$ cat config.mk
export PLATFORM = asap7
export DESIGN_NAME = sar_compare_ctrl
export DESIGN_NICKNAME = d
export VERILOG_FILES = /design/src/rtl/sar_ctrl_pkg.sv /design/src/rtl/sar_compare_ctrl.sv
export SDC_FILE = /design/constraint.sdc
export NUM_CORES = 1
export LEC_CHECK = 0
export ABC_AREA = 1
export BUFFER_PORTS_ARGS = -buffer_cell BUFx2_ASAP7_75t_R
export CORE_AREA = 0.5 0.5 8.7 8.9
export CORNER = WC
export CTS_CLUSTER_DIAMETER = 25
export DETAILED_ROUTE_END_ITERATION = 12
export DIE_AREA = 0 0 9.2 9.4
export GPL_ROUTABILITY_DRIVEN = 0
export MAX_ROUTING_LAYER = M5
export RECOVER_POWER = 25
export SYNTH_ARGS = -nofsm -noshare
export SYNTH_HDL_FRONTEND = slang
export SYNTH_SLANG_ARGS = --single-unit
$ cat constraint.sdc
# times in ps, capacitances in fF
create_clock -name clk -period 360 [get_ports clk]
set_clock_uncertainty 20 [all_clocks]
set_input_delay 108 -clock clk [delete_from_list [all_inputs] [get_ports clk]]
set_output_delay 108 -clock clk [all_outputs]
set_load 5 [all_outputs]
$ cat src/rtl/sar_ctrl_pkg.sv
// rtl/sar_ctrl_pkg.sv - state encoding and flag helper for sar_compare_ctrl
package sar_ctrl_pkg;

  localparam logic [1:0] ST_IDLE = 2'd0;
  localparam logic [1:0] ST_CMP  = 2'd1;
  localparam logic [1:0] ST_DONE = 2'd2;

  function automatic logic onehot3(input logic lt, input logic eq, input logic gt);
    return (lt & ~eq & ~gt) | (~lt & eq & ~gt) | (~lt & ~eq & gt);
  endfunction

endpackage

$ cat src/rtl/sar_compare_ctrl.sv
// rtl/sar_compare_ctrl.sv - successive-approximation controller driving an external comparator
// Optional: SAR_EARLY_EXIT_EN ends the search on the first one-hot exact match.
module sar_compare_ctrl #(
  parameter  int WIDTH = 4,
  localparam int SW    = $clog2(WIDTH + 1)
) (
  input  logic             clk,
  input  logic             rst_n,
  input  logic             start,
  input  logic             abort,
  input  logic             cmp_lt,
  input  logic             cmp_eq,
  input  logic             cmp_gt,
  output logic [WIDTH-1:0] trial,
  output logic             busy,
  output logic             done,
  output logic [WIDTH-1:0] result,
  output logic [SW-1:0]    steps,
  output logic             err
);
  import sar_ctrl_pkg::*;

  localparam logic [WIDTH-1:0] MSB_MASK = {1'b1, {(WIDTH-1){1'b0}}};

  logic [1:0]       r_state;
  logic [1:0]       w_state_nx;
  logic [WIDTH-1:0] r_trial;
  logic [WIDTH-1:0] r_mask;
  logic [SW-1:0]    r_cnt;
  logic [WIDTH-1:0] r_result;
  logic [SW-1:0]    r_steps;
  logic             r_err;

  logic             w_onehot;
  logic             w_keep;
  logic             w_last;
  logic             w_hit;
  logic [WIDTH-1:0] w_acc_nx;
  logic [WIDTH-1:0] w_mask_nx;
  logic             w_accept;

  assign w_onehot  = onehot3(cmp_lt, cmp_eq, cmp_gt);
  assign w_keep    = (cmp_lt | cmp_eq) & ~cmp_gt;
  // The accumulated code is always trial with the current mask bit removed or kept.
  assign w_acc_nx  = w_keep ? r_trial : (r_trial & ~r_mask);
  assign w_mask_nx = r_mask >> 1;
  assign w_last    = r_mask[0];
  assign w_accept  = start & ~abort;

`ifdef SAR_EARLY_EXIT_EN
  assign w_hit = cmp_eq & w_onehot;
`else
  assign w_hit = 1'b0;
`endif

  always_ff @(posedge clk or negedge rst_n) begin
    if (!rst_n) begin
      r_state <= ST_IDLE;
    end else begin
      r_state <= w_state_nx;
    end
  end

  always_comb begin
    w_state_nx = r_state;
    case (r_state)
      ST_IDLE: if (w_accept) w_state_nx = ST_CMP;
      ST_CMP: begin
        if (abort) begin
          w_state_nx = ST_IDLE;
        end else if (w_hit || w_last) begin
          w_state_nx = ST_DONE;
        end
      end
      ST_DONE: w_state_nx = ST_IDLE;
      default: w_state_nx = ST_IDLE;
    endcase
  end

  always_comb begin
    busy = (r_state == ST_CMP);
    done = (r_state == ST_DONE);
  end

  always_ff @(posedge clk or negedge rst_n) begin
    if (!rst_n) begin
      r_trial  <= '0;
      r_mask   <= '0;
      r_cnt    <= '0;
      r_result <= '0;
      r_steps  <= '0;
      r_err    <= 1'b0;
    end else begin
      case (r_state)
        ST_IDLE: begin
          if (w_accept) begin
            r_trial <= MSB_MASK;
            r_mask  <= MSB_MASK;
            r_cnt   <= '0;
            r_err   <= 1'b0;
          end
        end
        ST_CMP: begin
          if (!abort) begin
            r_cnt <= r_cnt + 1'b1;
            if (!w_onehot) r_err <= 1'b1;
            if (w_hit) begin
              r_result <= r_trial;
              r_steps  <= r_cnt + 1'b1;
            end else begin
              r_mask  <= w_mask_nx;
              r_trial <= w_acc_nx | w_mask_nx;
              if (w_last) begin
                r_result <= w_acc_nx;
                r_steps  <= r_cnt + 1'b1;
              end
            end
          end
        end
        default: ;
      endcase
    end
  end

  assign trial  = r_trial;
  assign result = r_result;
  assign steps  = r_steps;
  assign err    = r_err;

endmodule

$ cat asap7_excerpts/config.mk
# Some lines of asap7/config.mk
# The design's config.mk overrides what is set with ?=.
export DONT_USE_CELLS          = *x1p*_ASAP7* *xp*_ASAP7*
export DONT_USE_CELLS          += SDF* ICG*
export MIN_ROUTING_LAYER       ?= M2
export MIN_CLK_ROUTING_LAYER   ?= M4
export MAX_ROUTING_LAYER       ?= M7
$ cat asap7_excerpts/tech.lef
# Some lines of asap7/lef/asap7_tech_1x_201209.lef
LAYER M2
  TYPE ROUTING ;
  DIRECTION HORIZONTAL ;
  WIDTH 0.018 ;
  PITCH 0.045 0.036 ;
END M2
LAYER M3
  TYPE ROUTING ;
  DIRECTION VERTICAL ;
  PITCH 0.036 ;
  WIDTH 0.018 ;
END M3
LAYER M4
  TYPE ROUTING ;
  DIRECTION HORIZONTAL ;
  PITCH 0.048 ;
  WIDTH 0.024 ;
END M4
LAYER M5
  TYPE ROUTING ;
  DIRECTION VERTICAL ;
  PITCH 0.048 ;
  WIDTH 0.024 ;
END M5
LAYER M6
  TYPE ROUTING ;
  DIRECTION HORIZONTAL ;
  PITCH 0.064 ;
  WIDTH 0.032 ;
END M6
LAYER M7
  TYPE ROUTING ;
  DIRECTION VERTICAL ;
  PITCH 0.064 ;
  WIDTH 0.032 ;
  TYPE ROUTING ;
  DIRECTION VERTICAL ;
END M7
# Some lines of asap7/lef/asap7sc7p5t_28_R_1x_220121a.lef
SITE asap7sc7p5t
  CLASS CORE ;
  SIZE 0.054 BY 0.270 ;
END asap7sc7p5t
$ cat asap7_excerpts/setRC.tcl
# Some lines of asap7/setRC.tcl
# Resistance in kohm and capacitance in fF, per um of wire. Final timing uses extracted values instead.
set_layer_rc -layer M2 -resistance 4.62311E-02 -capacitance 1.84542E-01
set_layer_rc -layer M3 -resistance 3.63251E-02 -capacitance 1.53955E-01
set_layer_rc -layer M4 -resistance 2.03083E-02 -capacitance 1.89434E-01
set_layer_rc -layer M5 -resistance 1.93005E-02 -capacitance 1.71593E-01
set_layer_rc -layer M6 -resistance 1.18619E-02 -capacitance 1.76146E-01
set_layer_rc -layer M7 -resistance 1.25311E-02 -capacitance 1.47030E-01
set_wire_rc -signal -resistance 3.23151E-02 -capacitance 1.73323E-01
set_wire_rc -clock -resistance 5.13971E-02 -capacitance 1.44549E-01
$ cat asap7_excerpts/cells.lib
/* Parts of the Liberty data used for synthesis and timing (excerpt, values as in the source).
   Cells: for some kinds of gate, the type with the most total area after synthesis (run 1). It also
   covers part of the worst setup path after synthesis (run 1). Some of that path's arcs have their
   delay table, with only the index points near the path's slews and loads. The other tables are
   samples, cut to their first index points. Units and nominal conditions, the same in each file,
   are given once. Other cells, attributes and tables are omitted. */
/* asap7/lib/NLDM/asap7sc7p5t_INVBUF_RVT_SS_nldm_220122.lib.gz */
library (asap7sc7p5t_INVBUF_RVT_SS_nldm_211120) {
  delay_model : table_lookup;
  capacitive_load_unit (1,ff);
  leakage_power_unit : "1pW";
  time_unit : "1ps";
  voltage_unit : "1V";
  nom_temperature : 100;
  nom_voltage : 0.63;
  operating_conditions (PVT_0P63V_100C) {
    process : 1;
    temperature : 100;
    voltage : 0.63;
  }
  lu_table_template (delay_template_7x7_x1) {
    variable_1 : input_net_transition;
    variable_2 : total_output_net_capacitance;
  }
  cell (INVx1_ASAP7_75t_R) {
    area : 0.04374;
    leakage_power () {
      value : 707.158;
    }
    pin (Y) {
      direction : output;
      function : "!A";
    }
    pin (A) {
      direction : input;
      capacitance : 0.578766;
      rise_capacitance : 0.578766;
      fall_capacitance : 0.578112;
    }
  }
  cell (INVx4_ASAP7_75t_R) {
    area : 0.08748;
    pin (Y) {
      direction : output;
      function : "!A";
      timing () {
        related_pin : "A";
        timing_sense : negative_unate;
        timing_type : combinational;
        cell_fall (delay_template_7x7_x1) {
          index_1 ("40, 80, 160, 320");
          index_2 ("2.88, 5.76");
          values ( \
            "17.1784, 22.9865", \
            "23.169, 31.2518", \
            "31.1597, 42.3885", \
            "41.7039, 57.6585" \
          );
        }
      }
    }
    pin (A) {
      direction : input;
      capacitance : 2.17094;
      rise_capacitance : 2.17094;
      fall_capacitance : 2.16903;
    }
  }
}
/* asap7/lib/NLDM/asap7sc7p5t_OA_RVT_SS_nldm_211120.lib.gz */
library (asap7sc7p5t_OA_RVT_SS_nldm_211120) {
  cell (OAI21x1_ASAP7_75t_R) {
    area : 0.11664;
    leakage_power () {
      value : 1909.21;
    }
    pin (Y) {
      direction : output;
      function : "(!A1 * !A2) + (!B)";
    }
    pin (A1) {
      direction : input;
      capacitance : 1.02824;
      rise_capacitance : 1.02824;
      fall_capacitance : 1.01848;
    }
    pin (A2) {
      direction : input;
      capacitance : 0.874367;
      rise_capacitance : 0.874367;
      fall_capacitance : 0.872499;
    }
    pin (B) {
      direction : input;
      capacitance : 1.16756;
      rise_capacitance : 1.16664;
      fall_capacitance : 1.16756;
    }
  }
}
/* asap7/lib/NLDM/asap7sc7p5t_SEQ_RVT_SS_nldm_220123.lib */
library (asap7sc7p5t_SEQ_RVT_SS_nldm_220123) {
  lu_table_template (delay_template_7x7) {
    variable_1 : input_net_transition;
    variable_2 : total_output_net_capacitance;
  }
  power_lut_template (passive_power_template_7x1) {
    variable_1 : input_transition_time;
  }
  cell (DFFASRHQNx1_ASAP7_75t_R) {
    area : 0.37908;
    leakage_power () {
      value : 4004.39;
    }
    pin (QN) {
      direction : output;
      function : "IQN";
      timing () {
        related_pin : "CLK";
        timing_sense : non_unate;
        timing_type : rising_edge;
        cell_fall (delay_template_7x7) {
          index_1 ("5, 10, 20");
          index_2 ("2.88, 5.76");
          values ( \
            "103.894, 124.444", \
            "105.75, 126.286", \
            "109.433, 129.978" \
          );
        }
      }
    }
    pin (CLK) {
      direction : input;
      capacitance : 0.433982;
      rise_capacitance : 0.433982;
      fall_capacitance : 0.433396;
      internal_power () {
        when : "(!D * !RESETN * !SETN * !QN)";
        rise_power (passive_power_template_7x1) {
          index_1 ("5, 10, 20");
          values ( \
            "0.212268, 0.210696, 0.208206" \
          );
        }
      }
    }
    pin (D) {
      direction : input;
      capacitance : 0.527811;
      rise_capacitance : 0.527811;
      fall_capacitance : 0.521693;
    }
    pin (RESETN) {
      direction : input;
      capacitance : 0.704025;
      rise_capacitance : 0.704025;
      fall_capacitance : 0.701066;
    }
    pin (SETN) {
      direction : input;
      capacitance : 1.02641;
      rise_capacitance : 1.02641;
      fall_capacitance : 1.0259;
    }
    ff (IQN,IQNN) {
      clear : "!SETN";
      clocked_on : "CLK";
      next_state : "!D";
      preset : "!RESETN";
    }
  }
}
/* asap7/lib/NLDM/asap7sc7p5t_SIMPLE_RVT_SS_nldm_211120.lib.gz */
library (asap7sc7p5t_SIMPLE_RVT_SS_nldm_211120) {
  lu_table_template (delay_template_7x7_x1) {
    variable_1 : input_net_transition;
    variable_2 : total_output_net_capacitance;
  }
  cell (NAND2x1_ASAP7_75t_R) {
    area : 0.08748;
    leakage_power () {
      value : 1019.9;
    }
    pin (Y) {
      direction : output;
      function : "(!A) + (!B)";
    }
    pin (A) {
      direction : input;
      capacitance : 0.924899;
      rise_capacitance : 0.924899;
      fall_capacitance : 0.89242;
    }
    pin (B) {
      direction : input;
      capacitance : 0.924444;
      rise_capacitance : 0.924352;
      fall_capacitance : 0.924444;
    }
  }
  cell (NAND2x2_ASAP7_75t_R) {
    area : 0.1458;
    pin (Y) {
      direction : output;
      function : "(!A) + (!B)";
      timing () {
        related_pin : "A";
        timing_sense : negative_unate;
        timing_type : combinational;
        cell_rise (delay_template_7x7_x1) {
          index_1 ("20, 40");
          index_2 ("1.44, 2.88, 5.76");
          values ( \
            "20.1572, 24.9434, 34.3372", \
            "26.9107, 32.4294, 42.0363" \
          );
        }
      }
      timing () {
        related_pin : "B";
        timing_sense : negative_unate;
        timing_type : combinational;
        cell_rise (delay_template_7x7_x1) {
          index_1 ("20, 40, 80");
          index_2 ("5.76, 11.52");
          values ( \
            "32.0957, 50.7864", \
            "39.4848, 58.0699", \
            "52.8463, 73.075" \
          );
        }
        cell_fall (delay_template_7x7_x1) {
          index_1 ("40, 80");
          index_2 ("1.44, 2.88");
          values ( \
            "17.7914, 22.8616", \
            "22.7876, 29.7979" \
          );
        }
      }
    }
    pin (A) {
      direction : input;
      capacitance : 1.79122;
      rise_capacitance : 1.79122;
      fall_capacitance : 1.73033;
    }
    pin (B) {
      direction : input;
      capacitance : 1.91095;
      rise_capacitance : 1.91095;
      fall_capacitance : 1.90864;
    }
  }
}
Yosys cells after proc, flatten, opt, wreduce, memory -nomap -nowiden. Index checks and enable logic that the tools add are counted.

Flip-flop bits (word level): 21. Latch bits: 0. RAM bits: 0. Memory bits (read-only): 0. Logic and storage cells: 55. Memories kept: 0.

Add/subtract/negate cells: 1. $mul: 0. Divide/modulo/power cells: 0. Order comparisons: 0. Equal/unequal tests: 6. Shift operators: 0. Muxes and demuxes: 17. Bitwise gates (word level): 18. Reduce and logical (&&, ||, !) cells: 6.

Operators by type and width (number): two-way mux 4 bit (4); case mux 4 bit (2 select lines) (2); bitwise AND 1 bit (8); two-way mux 2 bit (3); two-way mux 3 bit (2); != test 2 bit (second input constant) (3); case mux 3 bit (2 select lines) (1); AND reduction 3 bit (2); bitwise AND 4 bit (1); NOT 1 bit (4); NOT 4 bit (1); OR 4 x 3 -> 4 bit (1); case mux 2 bit (2 select lines) (1); AND reduction 4 bit (1); adder 3 x 1 -> 3 bit (second input constant) (1); two-way mux 1 bit (3); != test 3 x 2 -> 1 bit (second input constant) (1); OR 1 bit (3); == test 2 x 1 -> 1 bit (second input constant) (1); == test 2 bit (second input constant) (1); logical NOT 2 bit (1); case mux 1 bit (2 select lines) (1); AND reduction 2 bit (1); nonzero test 2 bit (1).

Depth between registers and ports, before layout. Gate-level depths: netlist (run 1).

Depth in word-level cells: 8. Depth in mapped cells: 6. Depth with buffers taken out: 6.

Least setup slack after synthesis (run 1). OpenSTA, ideal clock, no wires.

Path type: reg2reg. Start point: register r_state[1]. End point: register r_steps[0] (netlist: steps[0]). Arrival: 297.4 ps. Setup slack: 7.0 ps. Stages on the path, launching flop included: 6. Clock period less this slack: 353.0 ps. Path through: DFFASRHQNx1 -> NAND3x2 -> INVx4 -> NAND2x2 -> NAND2x2 -> NAND2x2.

Cells in the longest elaborated chain, start to end: 2.

RTL lines: start: declaration (line sar_compare_ctrl.sv:25) `logic [1:0] r_state;`; start signal: assignment (line sar_compare_ctrl.sv:60) `r_state <= w_state_nx;`; == test 2 x 1 -> 1 bit (line sar_compare_ctrl.sv:94) `case (r_state)`; AND reduction 3 bit (no source line); end signal: assignment (line sar_compare_ctrl.sv:109) `r_steps <= r_cnt + 1'b1;`; end signal: assignment (line sar_compare_ctrl.sv:115) `r_steps <= r_cnt + 1'b1;`; end: declaration (line sar_compare_ctrl.sv:31) `logic [SW-1:0] r_steps;`.

No other way between the ends. A chain may end at the register's enable or synchronous reset.

Worst setup path in the final report (run 1).
Start point: register r_state[0]. End point: output port busy.

Cells in the longest elaborated chain, start to end: 1.

RTL lines: == test 2 x 1 -> 1 bit (line sar_compare_ctrl.sv:81) `busy = (r_state == ST_CMP);`; end: declaration (line sar_compare_ctrl.sv:15) `output logic busy,`.

No other way between the ends.

The excerpt's cells in the synthesized netlist (run 1).
Instances and area: DFFASRHQNx1 (number 21, area of all instances 7.961 um^2); OAI21x1 (number 13, area of all instances 1.516 um^2); INVx1 (number 20, area of all instances 0.875 um^2); NAND2x1 (number 10, area of all instances 0.875 um^2); NAND2x2 (number 5, area of all instances 0.729 um^2); INVx4 (number 1, area of all instances 0.087 um^2); other types (18) (number 39, area of all instances 4.170 um^2); total (number 109, area of all instances 16.213 um^2).

Slew, load and delay along the worst setup path after synthesis (run 1). OpenSTA, ideal clock, no wires.

Path type: reg2reg. Launch clock arrival: 0.0 ps.

Arc by arc: DFFASRHQNx1 (timing arc CLK->QN, edge in and out rise->fall, input transition 0.0 ps, fanout 4, load 4.12 fF, cell delay 110.9 ps, arrival at the output 110.9 ps); NAND3x2 (timing arc C->Y, edge in and out fall->rise, input transition 71.7 ps, fanout 10, load 9.01 fF, cell delay 70.7 ps, arrival at the output 181.6 ps); INVx4 (timing arc A->Y, edge in and out rise->fall, input transition 92.2 ps, fanout 3, load 3.33 fF, cell delay 25.7 ps, arrival at the output 207.3 ps); NAND2x2 (timing arc B->Y, edge in and out fall->rise, input transition 28.2 ps, fanout 8, load 9.23 fF, cell delay 46.4 ps, arrival at the output 253.7 ps); NAND2x2 (timing arc B->Y, edge in and out rise->fall, input transition 79.4 ps, fanout 1, load 1.73 fF, cell delay 24.1 ps, arrival at the output 277.8 ps); NAND2x2 (timing arc A->Y, edge in and out fall->rise, input transition 27.8 ps, fanout 1, load 0.53 fF, cell delay 19.6 ps, arrival at the output 297.4 ps).

Arrival: 297.4 ps. Required time: 304.4 ps. Setup slack: 7.0 ps.

==> impl_metrics.yaml, run 1 <==
pwr:
  vdd_drop_max_uv: 1783
  powerDensity_nw_per_um2: 8351
  total_power_uw: 203.2
  cellLeakagePower_nw: 294.6
finish:
  syn2layout_area_growth_pct: 50.09
  num_antenna_cells: 0
  stdcell_count: 247
  nets: 195
  post-route-util_pct: 36.84
  drive_above_1_share_pct: 44.92
  design_area_um2: 24.33
sta:
  fin_ws_ps: -48.95
  period_minus_slack_ps: 409.0
  rsz0062_at_grt: "true"
  fin_tns_setup_ps: -104.4
  post-route-period-util_pct: 113.6
  worst_slew_pin_slew_ps: 145.7
  hold_viol: 0
  maxSlewHeadroom_pct: 54.48
  slew_viol_final: 0
  max_freq_mhz: 2445
  setup_violations: 5
status:
  violations: "negative setup slack"
  status: "finished, violations left"
placement:
  post-dp-hpwl_um: 203.7
  place_area_um2: 20.72
  place_inst: 214
  io_buffers: 20
clocking:
  cts.sink_count: 21
  htreeDepth: 1
  clk_latency_ps: 71
  clock_path_buffers: 2
  path_clk_slew_ps: 57
  cts_tree: "built"
  hold_buffers: 0
  clockRootBuffer: "BUFx2"
  cts_buffers: 3
yosys:
  async_reset_ff_share_pct: 100.0
  avgSynthCellArea_um2: 0.1487
  syn_inst: 109
  synth-main-ff-cell: "DFFASRHQNx1"
  synth_xor_area_share_pct: 1.978
  syn-cell-area_um2: 16.21
  ys.warnings.count: 1
  synth-simple-area-share_pct: 18.71
  synth.largest_area_cell: "DFFASRHQNx1"
  synth_comb_area_leader: "compound AO/OA/AOI/OAI gates"
  synth_compound_area_share_pct: 21.04
  ys_seq_elements: 21
  synth_fa_ha_area_share_pct: 0
  synth_most_common_cell: "DFFASRHQNx1"
  synthTopCellsByCount: "DFFASRHQNx1, INVx1, OAI21x1"
  ys_seq_area_share_pct: 49.10
  synth_top_area_share_pct: 49.10
  synth_cell_types: 24
  synth_area_leaders: "DFFASRHQNx1, OAI21x1, INVx1"
hold_path:
  min_path_type: "in -> async"
global_route:
  grt_pass1_vias: 1085
  grtUsageTotal_pct: 5.566
  grt_pass1_wl_um: 473
  grt_start_max_net_pins: 22
  overflow: 0
die:
  die_x_um: 9.200
  core_area_um2: 66.05
  start_util_pct: 24.55
  die-area_um2: 86.48
  core.rowCount: 30
  ios: 21
  die_h_um: 9.400
drt:
  drt_iter0_markers: 3
  via_count: 1147
  drt_pre_antenna_iters: 2
  wl_m3_um: 143
  wl_m4_um: 21
  wl_um: 289
  antenna_left: 0
  routed_via_density: 4.644
  drt-m2-wl_um: 115
  remaining_drc_errors: 0
  post_drt_wl_per_cell_um: 1.170
worst_setup_path:
  critPathMaxFanout: 2
  cp.required_ps: 232
  cp.arrival_ps: 281
  path_class: "reg -> out"
  crit_path_start_kind: "flop"
  crit_path_end_kind: "primary output"
job:
  cap_viol_max_count: 0
## placed cells by master, fill, tap and decap left out, drive strengths merged, types with 4 or more instances in the layout
cell type	n
OAI22	4
BUF	60
NAND2	15
TIEHI	21
AOI21	6
AO21	5
DFFASRHQN	21
NOR2	6
INV	26
OAI21	13
## stage by stage
| stage | setup WS [ps] | hold WS (ps) |
|---|---|---|
| floorplan | 7.006 | 59.75 |
| global placement | 4.900 | 64.14 |
| detailed placement | 1.681 | 65.55 |
| CTS | -53.08 | 27.64 |
| finish | -48.95 | 27.95 |
| global route | -59.49 | 29.79 |
## logic make-up after synthesis
kind of cell	after synthesis
AOI/OAI and AO/OA	29
xor gates and xnor gates	2
buffers and inverters	28
DFF	21
other	1
and+or+nand+nor	28
## state kept, by name (all words and copies together) (netlist names)
register,count
steps,3
err,1
r_mask,4
result,4
r_cnt,3
r_state,2
trial,4
## worst paths after layout
check                                            start                    end  slack, ps  depth (start not counted)
worst max-delay path            r_state[0]$_DFFE_PN0P_                   busy        -49                          3
worst min-delay path                             rst_n   trial[1]$_DFFE_PN0P_         28                          1
worst max register to register  r_state[0]$_DFFE_PN0P_   steps[0]$_DFFE_PN0P_         13                          6
worst min register to register   r_mask[3]$_DFFE_PN0P_  r_mask[2]$_DFFE_PN0P_         58                          1
max in group asynchronous                        rst_n   r_cnt[1]$_DFFE_PN0P_        254                          1
min in group clk                 r_mask[3]$_DFFE_PN0P_  r_mask[2]$_DFFE_PN0P_         58                          1
## per-layer routing
| layer | GRT usage, % | share of wire [%] | vias to the layer above |
|---|---|---|---|
| M1 | - | - | 471 |
| M2 | 9.520 | 40 | 614 |
| M3 | 8.160 | 49 | 47 |
| M4 | 1.541 | 7.3 | 15 |
| M5 | 1.788 | 2.8 | 0 |
| M6 | - | 0 | 0 |
| M7 | - | 0 | - |
## critical path, stage by stage, from the launching register on
cell         delay, ps
DFFASRHQNx1        116
BUFx3               41
NOR2x1              16
BUFx3               36
## report_power, final
part,switching (mW),internal [mW]
Combinational,0.0549,0.0492
Sequential,0.00832,0.0578
Clock,0.0168,0.0159
## layout make-up
cell class	count	area, um^2
Inverter	26	1.400
Fill cell	351	41.71
Tie cell	21	0.9185
Tap cell	60	1.750
Sequential cell	21	7.961
Clock buffer	4	0.4228
Multi-Input combinational cell	59	6.765
Timing Repair Buffer	56	5.118
## what timing repair did
item	in CTS	in global routing
cloned	0	1
setup buffers	14	14
resized for setup	33	14
endpoints found under the setup margin	14	20
pin swaps	0	2
Note: power is estimated with default switching activity, not from simulation.
==> run 2, diff against run 1 <==
Settings changed: ABC_AREA 1 to 0, CORE_AREA 0.5 0.5 8.7 8.9 to 0.5 0.5 8.6 8.8, DIE_AREA 0 0 9.2 9.4 to 0 0 9.1 9.3, TNS_END_PERCENT set to 100.
==> impl_metrics.yaml, run 2 <==
yosys:
  syn-cell-area_um2: 15.63
  async_reset_ff_share_pct: 100.0
  synth.largest_area_cell: "DFFASRHQNx1"
  synth_top_area_share_pct: 50.93
  ys_seq_elements: 21
  ys.warnings.count: 1
  synth_cell_types: 22
  syn_inst: 107
  avgSynthCellArea_um2: 0.1461
  synth_area_leaders: "DFFASRHQNx1, OA21x2, OAI21x1"
  synth_most_common_cell: "DFFASRHQNx1"
  synthTopCellsByCount: "DFFASRHQNx1, INVx1, OA21x2"
  ys_seq_area_share_pct: 50.93
  synth-main-ff-cell: "DFFASRHQNx1"
global_route:
  grt_pass1_wl_um: 503
  grt_start_max_net_pins: 22
  grt_pass1_vias: 1155
  grtUsagem3_pct: 9.582
  busiest_layer: "M2"
  overflow: 0
  grt_util_m4_pct: 1.514
  m2_usage_pct: 10.60
  grtUsageTotal_pct: 6.258
drt:
  drt_iter0_markers: 29
  via_count: 1151
  wl_um: 299
  antenna_left: 0
  post_drt_wl_per_cell_um: 1.251
  routed_via_density: 4.816
  remaining_drc_errors: 0
  drt_pre_antenna_iters: 2
worst_setup_path:
  cpPeakStageDelay_ps: 109
  cp.arrival_ps: 289
  reg2regPathDepth: 7
  cp.required_ps: 232
  r2r_start: "r_state[1]$_DFFE_PN0P_"
  crit_path_end_kind: "primary output"
  crit_buf_inv: 3
  critPathMaxFanout: 2
  reg2reg_slack_ps: -29
  r2r_end: "result[0]$_DFFE_PN0P_"
  cp_slowest_cell: "DFFASRHQNx1"
  path_class: "reg -> out"
  crit_path_start_kind: "flop"
  path_delay_family: "flip-flops"
  crit_path_cell_trace: "BUFx3 > INVx2 > AND2x2 > BUFx6f"
status:
  status: "finished, violations left"
  violations: "negative setup slack"
clocking:
  cts_tree: "built"
  clk_latency_ps: 71
  clock_path_buffers: 2
  cts_buffers: 3
  htreeDepth: 1
  path_clk_slew_ps: 57
  clockRootBuffer: "BUFx2"
  cts.sink_count: 21
  hold_buffers: 0
finish:
  nFillCells: 359
  syn2layout_area_growth_pct: 47.85
  nets: 187
  multi_input_area_um2: 6.036
  final_cell_mix: "BUFx2, DFFASRHQNx1, TIEHIx1"
  layout_commonest_cell: "BUFx2"
  drive_above_1_share_pct: 48.04
  num_antenna_cells: 0
  regArea_um2: 7.961
sta:
  max_freq_mhz: 2399
  period_minus_slack_ps: 416.8
  rsz0062_at_grt: "true"
  maxSlewHeadroom_pct: 55.91
  holdWs_ps: 26.48
  slew_viol_final: 0
  hold_viol: 0
  post-route-period-util_pct: 115.8
  worst_slew_pin_slew_ps: 141.1
  setup_violations: 21
  fin_ws_ps: -56.78
  fin_tns_setup_ps: -350.3
pwr:
  vdd_drop_max_uv: 1755
  cellLeakagePower_nw: 254.2
  powerDensity_nw_per_um2: 9976
  total_power_uw: 230.5
placement:
  io_buffers: 20
  post-dp-hpwl_um: 214.3
die:
  core_area_um2: 65.17
  die_x_um: 9.100
  start_util_pct: 23.98
  die-area_um2: 84.63
  die_h_um: 9.300
  core.rowCount: 30
  ios: 21
job:
  cap_viol_max_count: 0
hold_path:
  min_path_type: "in -> async"
-- run 2: cell count changes in the layout (fill, tap and decap cells not counted), moves of 6 or more --
| cell | before | now |
|---|---|---|
| INVx2 | 11 | 5 |
| BUFx3 | 8 | 17 |
| NAND2x1 | 10 | 0 |
| AOI21x1 | 6 | 0 |
| BUFx2 | 38 | 30 |
| OA21x2 | 0 | 11 |
-- run 2: worst reg2reg max path, stage by stage, from the launching register on --
cell,delay (ps)
DFFASRHQNx1,103
BUFx3,35
INVx2,10
BUFx2,30
OR4x1,76
BUFx3,43
INVx3,16
OA21x2,32
-- run 2: worst max-delay path by stage --
stage | startpoint | end | slack, ps | depth (start not counted)
after floorplan | r_state[1]$_DFFE_PN0P_ | trial[1]$_DFFE_PN0P_ | 15 | 6
after global placement | abort | r_mask[2]$_DFFE_PN0P_ | -10 | 4
after detailed placement | abort | r_mask[0]$_DFFE_PN0P_ | -13 | 4
after CTS | r_state[1]$_DFFE_PN0P_ | done | -60 | 4
after global routing | r_state[1]$_DFFE_PN0P_ | done | -70 | 4
final | r_state[1]$_DFFE_PN0P_ | done | -57 | 4
-- run 2: power breakdown --
group,switching (mW),internal [mW]
Clock,0.0167,0.0158
Sequential,0.0105,0.0689
Combinational,0.0579,0.0604
Total,0.0851,0.145
-- run 2: cell families after synthesis --
logic type | synth area share, %
AO/OA/AOI/OAI | 22.85
buffers and inverters | 11.38
flip-flops | 50.93
AND/OR/NAND/NOR | 11.47
XOR/XNOR | 3.078
other | 0.2799
-- run 2: metrics by stage --
| step | util (%) | instances | setup slack, ps | cell area, um^2 |
|---|---|---|---|---|
| final | 35.46 | 239 | -56.78 | 23.11 |
| after global routing | 35.46 | 239 | -69.89 | 23.11 |
| after CTS | 34.07 | 231 | -59.86 | 22.21 |
| after detailed placement | 30.07 | 208 | -13.50 | 19.60 |
| after global placement | 30.07 | 208 | -9.705 | 19.60 |
| after floorplan | - | 127 | 15.43 | 16.50 |
-- run 2: final cells by class --
type,instances,share of cell area (%)
sequential,21,34.45
multi-input combinational,56,26.12
tap,60,7.571
timing repair buffer,54,21.26
clock buffer,4,1.830
inverter,23,4.795
tie,21,3.975
-- run 2: routing by layer --
metal,wire [um],share of wire [%],vias up
M1,-,-,467
M2,117,39,617
M3,148,49,51
M4,22,7.4,16
M5,11,3.7,0
M6,0,0,0
M7,0,0,-
-- run 2: timing repair --
| item | in CTS | in global routing |
|---|---|---|
| pin swaps | 14 | 5 |
| endpoints found under the hold margin | 0 | 0 |
| endpoints found under the setup margin | 19 | 34 |
| resized for setup | 33 | 8 |
| setup buffers | 19 | 9 |
==> run 3, diff against run 2 <==
Settings changed: CORE_AREA 0.5 0.5 8.6 8.8 to 0.5 0.5 6.9 7.1, CTS_BUF_LIST set to BUFx4_ASAP7_75t_R BUFx8_ASAP7_75t_R BUFx16f_ASAP7_75t_R, DIE_AREA 0 0 9.1 9.3 to 0 0 7.4 7.6.
==> impl_metrics.yaml, run 3 (synthesis gave the netlist of run 2 again) <==
drt:
  drt_pre_antenna_iters: 2
  wl_m3_um: 152
  via_count: 1170
  antenna_left: 0
  post_drt_wl_per_cell_um: 1.279
  routed.top_layer: "M5"
  drt-m2-wl_um: 101
  wl_um: 284
  drt_iter0_markers: 18
  routed_via_density: 5.270
  wl_m4_um: 17
  remaining_drc_errors: 0
global_route:
  grt_pass1_vias: 1053
  overflow: 0
  grt_pass1_wl_um: 433
  grtUsageTotal_pct: 8.359
  grt_start_max_net_pins: 22
placement:
  place_area_um2: 19.10
  place_inst: 193
  pre_cts_ws_ps: -2.739
  io_buffers: 20
  post-dp-hpwl_um: 196.5
die:
  die_x_um: 7.400
  die-area_um2: 56.24
  start_util_pct: 38.18
  die_h_um: 7.600
  core_area_um2: 40.94
  core.rowCount: 24
  ios: 21
sta:
  setup_violations: 8
  post-route-period-util_pct: 112.7
  rsz0062_at_grt: "true"
  holdWs_ps: 29.69
  slew_viol_final: 0
  max_freq_mhz: 2464
  fin_ws_ps: -45.83
  fin_tns_setup_ps: -141.9
  period_minus_slack_ps: 405.8
  hold_viol: 0
  maxSlewHeadroom_pct: 55.85
  worst_slew_pin_slew_ps: 141.3
pwr:
  total_power_uw: 221.9
  cellLeakagePower_nw: 235.9
  vdd_drop_max_uv: 1891
  powerDensity_nw_per_um2: 10100
finish:
  final_cell_mix: "BUFx2, DFFASRHQNx1, TIEHIx1"
  post-route-util_pct: 53.67
  drive_above_1_share_pct: 44.83
  stdcell_count: 222
  design_area_um2: 21.97
  num_antenna_cells: 0
  nets: 182
  syn2layout_area_growth_pct: 40.58
  layout_commonest_cell: "BUFx2"
job:
  cap_viol_max_count: 0
clocking:
  path_clk_slew_ps: 34
  clk_latency_ps: 75
  htreeDepth: 1
  clock_path_buffers: 2
  cts.sink_count: 21
  clockRootBuffer: "BUFx4"
  cts_buffers: 3
  cts_tree: "built"
worst_setup_path:
  crit_path_cell_trace: "INVx2 > AND2x4 > BUFx6f"
  cp_slowest_cell: "DFFASRHQNx1"
  reg2regPathDepth: 6
  crit_path_end_kind: "primary output"
  cp.required_ps: 232
  cpPeakStageDelay_ps: 115
  crit_path_start_kind: "flop"
  path_class: "reg -> out"
  cp.arrival_ps: 278
  critPathMaxFanout: 4
hold_path:
  min_path_type: "in -> async"
status:
  status: "finished, violations left"
  violations: "negative setup slack"
==> run 3: changes by cell type in the layout (fill, tap and decap cells not counted), sizes merged <==
cell,previous run,this run
BUF,58,52
OA211,1,2
==> run 3: final timing paths <==
path                                         from               endpoint  slack (ps)
hold / removal                              rst_n   r_cnt[1]$_DFFE_PN0P_          30
hold reg to reg             r_mask[1]$_DFFE_PN0P_  r_mask[0]$_DFFE_PN0P_          68
setup reg to reg           r_state[1]$_DFFE_PN0P_  result[1]$_DFFE_PN0P_         -19
max in group asynchronous                   rst_n   trial[1]$_DFFE_PN0P_         257
min in group clk            r_mask[1]$_DFFE_PN0P_  r_mask[0]$_DFFE_PN0P_          68
setup / recovery           r_state[0]$_DFFE_PN0P_                   busy         -46
==> run 3: timing repair <==
item                       CTS  global route
gates resized for setup     23             5
cloned                       0             2
setup endpoints to repair   14            25
pin swaps                    2             1
setup buffers               11            12
hold buffers                 0             0
==> run 3: per-layer routing <==
layer	track usage, %	vias up
M7	-	-
M4	1.575	19
M1	-	460
M2	13.26	633
M6	-	0
M3	13.31	58
M5	3.216	0
==> run 3: cell type report <==
type                       instances  area (um^2)
clock buffer                       4       0.4082
fill                             244        18.97
multi-input combinational         57        6.022
sequential                        21        7.961
inverter                          23        1.137
timing repair buffer              48        4.126
tap                               48        1.400
tie                               21       0.9185
==> run 3: worst max-delay path: cells and delay by family (launching register included) <==
kind	cells	cell delay, ps
buffers and inverters	2	52
DFF	1	115
and+or+nand+nor	1	35
==> run 3: where the power goes <==
| part | internal [mW] | switching (mW) |
|---|---|---|
| clock | 0.0156 | 0.0160 |
| sequential | 0.0692 | 0.0110 |
| combinational | 0.0547 | 0.0553 |
| total | 0.139 | 0.0822 |
